## src/rtl/vedic_pkg.sv

```systemverilog
// vedic_pkg: shared types and widths for the vedic_mul_arbiter block.
//   state_t : sequencer states (IDLE -> MUL -> RESP -> IDLE)
//   OP_W    : operand width of the shared multiplier
//   PROD_W  : full product width (no truncation)
package vedic_pkg;

  localparam int OP_W   = 3;
  localparam int PROD_W = 6;

  typedef enum logic [1:0] {
    IDLE = 2'd0,
    MUL  = 2'd1,
    RESP = 2'd2
  } state_t;

endpackage

```

## src/rtl/rr_arbiter.sv

```systemverilog
// rr_arbiter: combinational round-robin arbiter.
//   req        : request vector, one bit per requester
//   last_grant : index of the previously granted requester
//   en         : arbitration enable; gnt is zero when low
//   gnt        : one-hot grant (or zero when nothing requested / disabled)
// The search starts at last_grant+1 and wraps modulo NREQ, so the requester
// just served has the lowest priority on the next round.
module rr_arbiter #(
  parameter int NREQ = 4,
  localparam int ID_W = $clog2(NREQ)
) (
  input  logic [NREQ-1:0] req,
  input  logic [ID_W-1:0] last_grant,
  input  logic            en,
  output logic [NREQ-1:0] gnt
);

  logic found;

  // NOTE: every variable assigned in always_comb gets a default first so no
  // path leaves it unassigned, which would otherwise infer a latch.
  always_comb begin
    gnt   = '0;
    found = 1'b0;
    if (en) begin
      for (int k = 1; k <= NREQ; k++) begin
        if (!found && req[(int'(last_grant) + k) % NREQ]) begin
          gnt[(int'(last_grant) + k) % NREQ] = 1'b1;
          found = 1'b1;
        end
      end
    end
  end

endmodule

```

## src/rtl/vedic3bit.sv

```systemverilog
// vedic3bit: 3x3 unsigned combinational multiplier using the Urdhva
// Tiryagbhyam (vertical and crosswise) column scheme.
//   a, b : 3-bit unsigned operands
//   p    : 6-bit unsigned product
module vedic3bit (
  input  logic [2:0] a,
  input  logic [2:0] b,
  output logic [5:0] p
);

  // Column sums. Each column adds its crosswise partial products plus the
  // carry bits of the previous column; the LSB of each sum is a product bit.
  logic [1:0] s1;
  logic [2:0] s2;
  logic [2:0] s3;
  logic [1:0] s4;

  always_comb begin
    s1 = 2'(a[1] & b[0]) + 2'(a[0] & b[1]);
    s2 = 3'(a[2] & b[0]) + 3'(a[1] & b[1]) + 3'(a[0] & b[2]) + 3'(s1[1]);
    s3 = 3'(a[2] & b[1]) + 3'(a[1] & b[2]) + 3'(s2[2:1]);
    s4 = 2'(a[2] & b[2]) + s3[2:1];
    p  = {s4, s3[0], s2[0], s1[0], a[0] & b[0]};
  end

endmodule

```

## src/rtl/vedic_mul_arbiter.sv

```systemverilog
// vedic_mul_arbiter: shares one vedic3bit multiplier among NREQ requesters.
//   clk, rst_n  : clock, asynchronous active-low reset
//   req_valid   : per-requester operand-pair valid
//   req_a/req_b : per-requester 3-bit operands, requester i at [3i+2:3i]
//   req_ready   : one-hot accept strobe (IDLE only)
//   rsp_valid   : product available (RESP state)
//   rsp_id      : owner of rsp_mul
//   rsp_mul     : 6-bit unsigned product
//   rsp_ready   : consumer accepts the response
//   busy        : high whenever the sequencer is not IDLE
//   ops_done    : wrapping count of completed responses
// One operation takes IDLE (accept) -> MUL (multiply) -> RESP (hold until
// handshake); operations never overlap.
module vedic_mul_arbiter
  import vedic_pkg::*;
#(
  parameter int NREQ = 4,
  localparam int ID_W = $clog2(NREQ)
) (
  input  logic                 clk,
  input  logic                 rst_n,
  input  logic [NREQ-1:0]      req_valid,
  input  logic [OP_W*NREQ-1:0] req_a,
  input  logic [OP_W*NREQ-1:0] req_b,
  output logic [NREQ-1:0]      req_ready,
  output logic                 rsp_valid,
  output logic [ID_W-1:0]      rsp_id,
  output logic [PROD_W-1:0]    rsp_mul,
  input  logic                 rsp_ready,
  output logic                 busy,
  output logic [7:0]           ops_done
);

  state_t              state, state_nxt;
  logic [NREQ-1:0]     gnt;
  logic                accept;
  logic                handshake;
  logic [ID_W-1:0]     last_grant;
  logic [ID_W-1:0]     id_q;
  logic [ID_W-1:0]     win_id;
  logic [OP_W-1:0]     win_a, win_b;
  logic [OP_W-1:0]     op_a, op_b;
  logic [PROD_W-1:0]   mul_c;
  logic [PROD_W-1:0]   mul_q;

  rr_arbiter #(.NREQ(NREQ)) u_arb (
    .req        (req_valid),
    .last_grant (last_grant),
    .en         (state == IDLE),
    .gnt        (gnt)
  );

  vedic3bit u_mul (
    .a (op_a),
    .b (op_b),
    .p (mul_c)
  );

  assign accept    = |gnt;
  assign handshake = (state == RESP) && rsp_ready;

  // Grant is one-hot, so OR-ing the masked fields selects the winner.
  always_comb begin
    win_id = '0;
    win_a  = '0;
    win_b  = '0;
    for (int i = 0; i < NREQ; i++) begin
      if (gnt[i]) begin
        win_id = win_id | ID_W'(i);
        win_a  = win_a | req_a[OP_W*i +: OP_W];
        win_b  = win_b | req_b[OP_W*i +: OP_W];
      end
    end
  end

  // NOTE: sequential state uses non-blocking assignments so every register
  // samples pre-edge values regardless of block ordering.
  always_ff @(posedge clk or negedge rst_n) begin
    if (!rst_n) state <= IDLE;
    else        state <= state_nxt;
  end

  always_comb begin
    state_nxt = state;
    case (state)
      IDLE:    if (accept) state_nxt = MUL;
      MUL:     state_nxt = RESP;
      RESP:    if (rsp_ready) state_nxt = IDLE;
      default: state_nxt = IDLE;
    endcase
  end

  // NOTE: datapath registers are reset too because rsp_id/rsp_mul are
  // driven straight from them and must read zero out of reset.
  always_ff @(posedge clk or negedge rst_n) begin
    if (!rst_n) begin
      op_a       <= '0;
      op_b       <= '0;
      id_q       <= '0;
      mul_q      <= '0;
      last_grant <= ID_W'(NREQ - 1);
      ops_done   <= '0;
    end else begin
      if (accept) begin
        op_a       <= win_a;
        op_b       <= win_b;
        id_q       <= win_id;
        last_grant <= win_id;
      end
      if (state == MUL) mul_q <= mul_c;
      if (handshake)    ops_done <= ops_done + 8'd1;
    end
  end

  assign req_ready = gnt;
  assign rsp_valid = (state == RESP);
  assign rsp_id    = id_q;
  assign rsp_mul   = mul_q;
  assign busy      = (state != IDLE);

endmodule

```

## config.mk

```make
export PLATFORM = ihp-sg13g2
export DESIGN_NAME = vedic_mul_arbiter
export DESIGN_NICKNAME = d
export VERILOG_FILES = /design/src/rtl/vedic_pkg.sv /design/src/rtl/rr_arbiter.sv /design/src/rtl/vedic3bit.sv /design/src/rtl/vedic_mul_arbiter.sv
export SDC_FILE = /design/constraint.sdc
export NUM_CORES = 1
export LEC_CHECK = 0
export BUFFER_PORTS_ARGS = -buffer_cell sg13g2_buf_4
export CAP_MARGIN = 25
export CORE_MARGIN = 18
export CORE_UTILIZATION = 53
export DETAILED_ROUTE_END_ITERATION = 8
export GPL_TIMING_DRIVEN = 0
export PLACE_DENSITY = 0.94
export SLEW_MARGIN = 20
export SYNTH_ARGS = -nofsm -noshare
export SYNTH_HDL_FRONTEND = slang
export SYNTH_SLANG_ARGS = --single-unit
```

## constraint.sdc

```tcl
create_clock -name clk -period 1.25 [get_ports clk]
set_clock_uncertainty 0.05 [all_clocks]
set_input_delay 0.125 -clock clk [delete_from_list [all_inputs] [get_ports clk]]
set_output_delay 0.125 -clock clk [all_outputs]
set_load 0.01 [all_outputs]
```

==> results of run 1 <==
==> logic make-up after synthesis <==
| kind of cell | Yosys count | share of synthesized area, % |
|---|---|---|
| xor gates and xnor gates | 9 | 4.52 |
| muxes | 2 | 1.26 |
| DFF | 26 | 44.1 |
| buffers and inverters | 38 | 7.85 |
| and+or+nand+nor | 79 | 24.4 |
| AOI/OAI and AO/OA | 52 | 17.8 |
==> sequential cells by signal, indices dropped and copies added, names as in the netlist <==
register,cells
state,2
rsp_mul,6
op_a,3
op_b,3
rsp_id,2
ops_done,8
last_grant,2
==> layout make-up <==
type	instances	area [sq um]
Fill cell	241	1310
Timing Repair Buffer	77	963
Clock buffer	5	72.6
Multi-Input combinational cell	142	1420
Inverter	28	154
Clock inverter	2	10.9
Sequential cell	26	1280
Buffer	9	67.1
==> cell usage in the layout (no fill, tap or decap), drive strengths merged <==
| cell type | synthesis | layout |
|---|---|---|
| nor4 | 9 | 9 |
| buf | 10 | 91 |
| inv | 28 | 30 |
| nand2 | 19 | 19 |
| a21oi | 23 | 23 |
| or2 | 9 | 9 |
| a21o | 10 | 10 |
| nand2b | 3 | 3 |
| nand4 | 2 | 2 |
| a22oi | 1 | 1 |
| dfrbpq | 26 | 26 |
| a221oi | 1 | 1 |
| and2 | 10 | 10 |
| xnor2 | 7 | 7 |
| xor2 | 2 | 2 |
| and3 | 1 | 1 |
| nand3 | 3 | 3 |
| nand3b | 2 | 2 |
| o21ai | 17 | 17 |
| nor2b | 4 | 4 |
| mux2 | 2 | 2 |
| nor3 | 8 | 8 |
| or4 | 1 | 1 |
| nor2 | 8 | 8 |
==> critical path: cells and delay by family, from the launching register on <==
family,cells,cell delay [ns]
buf+inv,3,0.29
simple gates,3,0.29
flops,1,0.20
compound gates,1,0.04
==> repair_timing <==
item | CTS | global route
hold buffers | 0 | 0
hold endpoints to repair | 0 | 0
resized for setup | 3 | 11
endpoints found under the setup margin | 12 | 14
pin swaps | 4 | 5
setup buffers | 4 | 8
==> final timing paths <==
check / end / from / slack (ns)
min reg2reg: rsp_mul[1] / rsp_mul[1] / 0.24
min in group asynchronous: rsp_mul[4] / rst_n / 0.21
max: req_ready[3] / last_grant[1] / 0.07
max reg2reg: op_a[1] / last_grant[1] / 0.09
min: state[1] / rsp_ready / 0.05
max in group asynchronous: ops_done[0] / rst_n / 0.37
==> power groups by stage <==
stage / clock (mW) / combinational (mW) / sequential (mW)
floorplan: 0 / 0.812 / 1.72
global placement: 0 / 1.29 / 1.72
detailed placement: 0 / 1.43 / 1.72
CTS: 0.331 / 1.45 / 1.71
global route: 0.361 / 1.72 / 1.74
finish: 0.323 / 1.55 / 1.72
==> stage by stage <==
step / worst slack (ns) / cells / util, % / cell area [sq um]
3_5_place_dp: -0.107 / 271 / 70.9 / 3740
2_1_floorplan: 0.167 / 206 / - / 2890
6_report: 0.0673 / 289 / 75.2 / 3960
5_1_grt: -0.0201 / 289 / 75.2 / 3960
4_1_cts: 0.00147 / 281 / 73.1 / 3860
3_3_place_gp: -0.0243 / 258 / 69.1 / 3640
==> layer usage <==
metal | track usage (%) | vias up | routed length, um
Metal1 | - | 875 | -
Metal2 | 18.7 | 691 | 3060
Metal3 | 11.9 | 87 | 2940
Metal4 | 0 | 0 | 464
Metal5 | 0 | - | 0
==> results.tsv, run 1 <==
metric	value	unit
GR Util All Layers	7.43	%
via/cell ratio	5.72	
first-pass GRT wire length	10100	um
total CTS buffers	5	
CTS tree	built	
share of cells above drive strength 1	25.6	%
Syn Area/Cell	14.0	sq um
Comb power frac	43.2	%
clock buffer depth	2	
top-area cell type share of the netlist area	44.1	%
row cnt	19	
GPL Wtd Cong	0.577	
Worst-Skew Late Latency	0.20	ns
Port Buffers	52	
WP data arrival	1.01	ns
vias in the first global route	1639	
Initial Util	54.8	%
Routed wire per std cell	22.4	um
fin. max-slew vios	0	
nets@finish	320	
YS warnings	1	
Final Cycle Share	94.6	%
Max-slew headroom	90.7	%
layout overhead on the synthesized area	37.2	%
routed via count	1653	
peak supply drop	8620	uV
count leader, synth	inv_1	
Max Cap Violations	0	
fin crit period	1.18	ns
Clock power frac	9.0	%
CP Cell Sequence	buf_8 > o21ai_1 > nand3_1 > buf_2 > and2_1 > nor2_1 > buf_4	
drc violations	0	
antenna diode count	0	
critical path endpoint category	primary output	
CTS Root Buffer Type	buf_4	
clk sink count	26	
CP Class	register to primary output	
initial antenna violation count	0	
internal power	2.50	mW
P_leak	111	nW
cells after synthesis	206	
Max Fclk	0.845	GHz
Final Setup Violations	0	
Hold Worst Slack	0.0511	ns
Worst Tran Pin Value	0.234	ns
slowest stage delay, CP	0.20	ns
n_taps	0	
Die H	110	um
largest area contributor in the netlist	dfrbpq_1	
largest net degree at the start of global routing	9	
total wire length	6470	um
Crit path required time	1.08	ns
Seq pwr share	47.8	%
Antenna Nets Post-Route	0	
Pwr per Cell Area	905	nW/um^2
Reg clk slew, reported paths	0.05	ns
Switching Fraction	30.4	%
Cell Area, Synth	2890	sq um
CORE AREA	5270	sq um
Net Count, Synth	237	
die span in x	110	um
# IOs	53	
final setup TNS	0	ns
#FFs+latches synth	26	
most common library cells after synthesis	inv_1, dfrbpq_1, a21oi_1	
Final Power	3.59	mW
Post-synth top flop	dfrbpq_1	
Net Sw Power	1.09	mW
post-synthesis sequential area ratio	44.1	%
first drt pass iteration count	4	
FF-to-FF path depth	7	
hold path depth	2	
worst min-delay path category	input port to register	
total global routing overflow	0	
CP Launch Type	register	
max-fanout violation count	0	
Yosys cell types	26	
die area	12100	sq um
htree depth	2	
status	complete, no violations	
post-DP HPWL	5050	um
final hold vios	0	
synth top area cells	dfrbpq_1, a21oi_1, o21ai_1	
slowest cell on the critical path	dfrbpq_2	
drt initial violations	119	
Max FO, Critical Path	7	
Power figures use the tool's default switching activity.
==> inputs of run 2 (changes only) <==
CORE_UTILIZATION = 47   (was 53)
PLACE_DENSITY = 0.89   (was 0.94)
SETUP_SLACK_MARGIN = 0.3   (was unset)
clock period = 1 ns   (was 1.25 ns; I/O delays follow)
==> run 2 against run 1 <==
Compared with the run above:
- the flow now finishes with violations (setup timing)
- sequential power up 28%
- largest cell class is now non-clock buffers
- register-to-register slack worse by 0.28 ns
- global-route usage up 0.51 points
- flip-flop and latch count unchanged
- clock power up 35%
- cell area up 25%
- combinational power up 120%
==> results.tsv, run 2 (synthesis results as in run 1) <==
metric	value	unit	change
nets@finish	367		was 320
clock buffer depth	2		unchanged
total CTS buffers	5		unchanged
Antenna Nets Post-Route	0		unchanged
CTS Root Buffer Type	buf_4		unchanged
FF-to-FF path depth	7		unchanged
WP data arrival	1.23	ns	was 1.01 ns
Final Setup Violations	17		was 0
max-fanout violation count	0		unchanged
CORE AREA	5880	sq um	was 5270 sq um
CP Class	register to register		was register to primary output
Final Cycle Share	119	%	
GR Util All Layers	7.94	%	was 7.43%
Cells after DPL	271		unchanged
first drt pass iteration count	4		unchanged
critical path endpoint category	register		was primary output
status	finished with violations		was complete, no violations
failing checks	setup timing		
die span in x	114	um	was 110 um
fin. max-slew vios	0		unchanged
# IOs	53		unchanged
drt initial violations	134		was 119
drc violations	0		unchanged
total wire length	8220	um	was 6470 um
final hold vios	0		unchanged
post-DP HPWL	5100	um	was 5050 um
worst min-delay path category	input port to register		unchanged
largest net degree at the start of global routing	9		unchanged
htree depth	2		unchanged
CP Launch Type	register		unchanged
Max-slew headroom	90.7	%	about the same
fin cells	337		was 289
Max FO, Critical Path	6		was 7
Max Fclk	0.839	GHz	
Routed wire per std cell	24.4	um	was 22.4 um
Max Cap Violations	0		unchanged
Biggest register	ops_done		unchanged
peak supply drop	14500	uV	was 8620 uV
die area	13100	sq um	was 12100 sq um
initial antenna violation count	0		unchanged
slowest cell on the critical path	dfrbpq_1		was dfrbpq_2
share of cells above drive strength 1	39.8	%	was 25.6%
P_leak	113	nW	was 111 nW
Pwr per Cell Area	1220	nW/um^2	was 905 nW/um^2
slowest stage delay, CP	0.25	ns	was 0.20 ns
row cnt	20		was 19
Initial Util	49.1	%	was 54.8%
Worst-Skew Late Latency	0.20	ns	about the same
vias in the first global route	1775		was 1639
max reg flops	8		unchanged
Crit path required time	1.04	ns	was 1.08 ns
via/cell ratio	5.77		was 5.72
critical path depth in cells	7		unchanged
Port Buffers	52		unchanged
CTS tree	built		unchanged
routed via count	1943		was 1653
GPL Wtd Cong	0.562		was 0.577
CP Cell Sequence	or2_1 > a21o_1 > buf_8 > buf_1 > a21oi_1 > nor4_2 > o21ai_1		was buf_8 > o21ai_1 > nand3_1 > buf_2 > and2_1 > nor2_1 > buf_4
n_taps	0		unchanged
hold path depth	2		unchanged
first-pass GRT wire length	11300	um	was 10100 um
CP top delay family	compound AO/OA/AOI/OAI gates		was buffers and inverters
layout overhead on the synthesized area	71.6	%	was 37.2%
Hold Worst Slack	0.00924	ns	was 0.0511 ns
fin worst setup slack	-0.191	ns	was 0.0673 ns
RSZ-0062 raised after global routing	true		
final setup TNS	-2.28	ns	was 0 ns
most frequent cells in the layout	buf_4, buf_1, inv_1		was buf_4, inv_1, buf_1
crit path buf inv count	2		was 3
antenna diode count	0		unchanged
Die H	114	um	was 110 um
fin crit period	1.19	ns	
Worst Tran Pin Value	0.232	ns	was 0.234 ns
Reg clk slew, reported paths	0.05	ns	about the same
clk sink count	26		unchanged
total global routing overflow	0		unchanged
Final Power	6.04	mW	was 3.59 mW
## run 2: metal layers
layer	vias up	global-route usage, %	wire length (um)
Metal4	2	0.408	462
Metal5	-	0	0
Metal2	891	20.2	4300
Metal1	970	-	-
Metal3	80	12.2	3460
## run 2: cell type report
cell class	count	area, sq um
Timing Repair Buffer	123	1650
Multi-Input combinational cell	142	1550
Sequential cell	26	1300
Fill cell	206	922
Buffer	10	207
Inverter	28	160
Clock buffer	6	79.8
Clock inverter	2	10.9
## run 2: final timing paths
check	slack (ns)	startpoint	end
max in group asynchronous	0.41	rst_n	rsp_mul[0]
min in group asynchronous	0.18	rst_n	rsp_mul[4]
hold / removal	0.009	rsp_ready	state[1]
setup reg to reg	-0.19	last_grant[0]	op_b[0]
hold reg to reg	0.24	ops_done[4]	ops_done[4]
setup / recovery	-0.19	last_grant[0]	op_b[0]
## run 2: power breakdown
| part | total [mW] | internal (mW) | switching (mW) |
|---|---|---|---|
| sequential | 2.21 | 1.99 | 0.224 |
| clock | 0.435 | 0.202 | 0.233 |
| combinational | 3.40 | 2.02 | 1.38 |
| total | 6.04 | 4.21 | 1.83 |
## run 2: per-stage QoR
step           utilization (%)  setup slack [ns]  instance area (sq um)
4_1_cts                   76.2            -0.156                   4480
2_1_floorplan                -           -0.0557                   3040
3_3_place_gp              64.5            -0.190                   3790
5_1_grt                   84.3            -0.270                   4960
3_5_place_dp              66.1            -0.305                   3890
6_report                  84.3            -0.191                   4960
## run 2: what timing repair did
item,CTS,global route
gates resized for setup,57,30
hold endpoints to repair,0,0
pin swaps,22,30
setup buffers,28,30
endpoints found under the setup margin,33,37
hold buffers,0,0
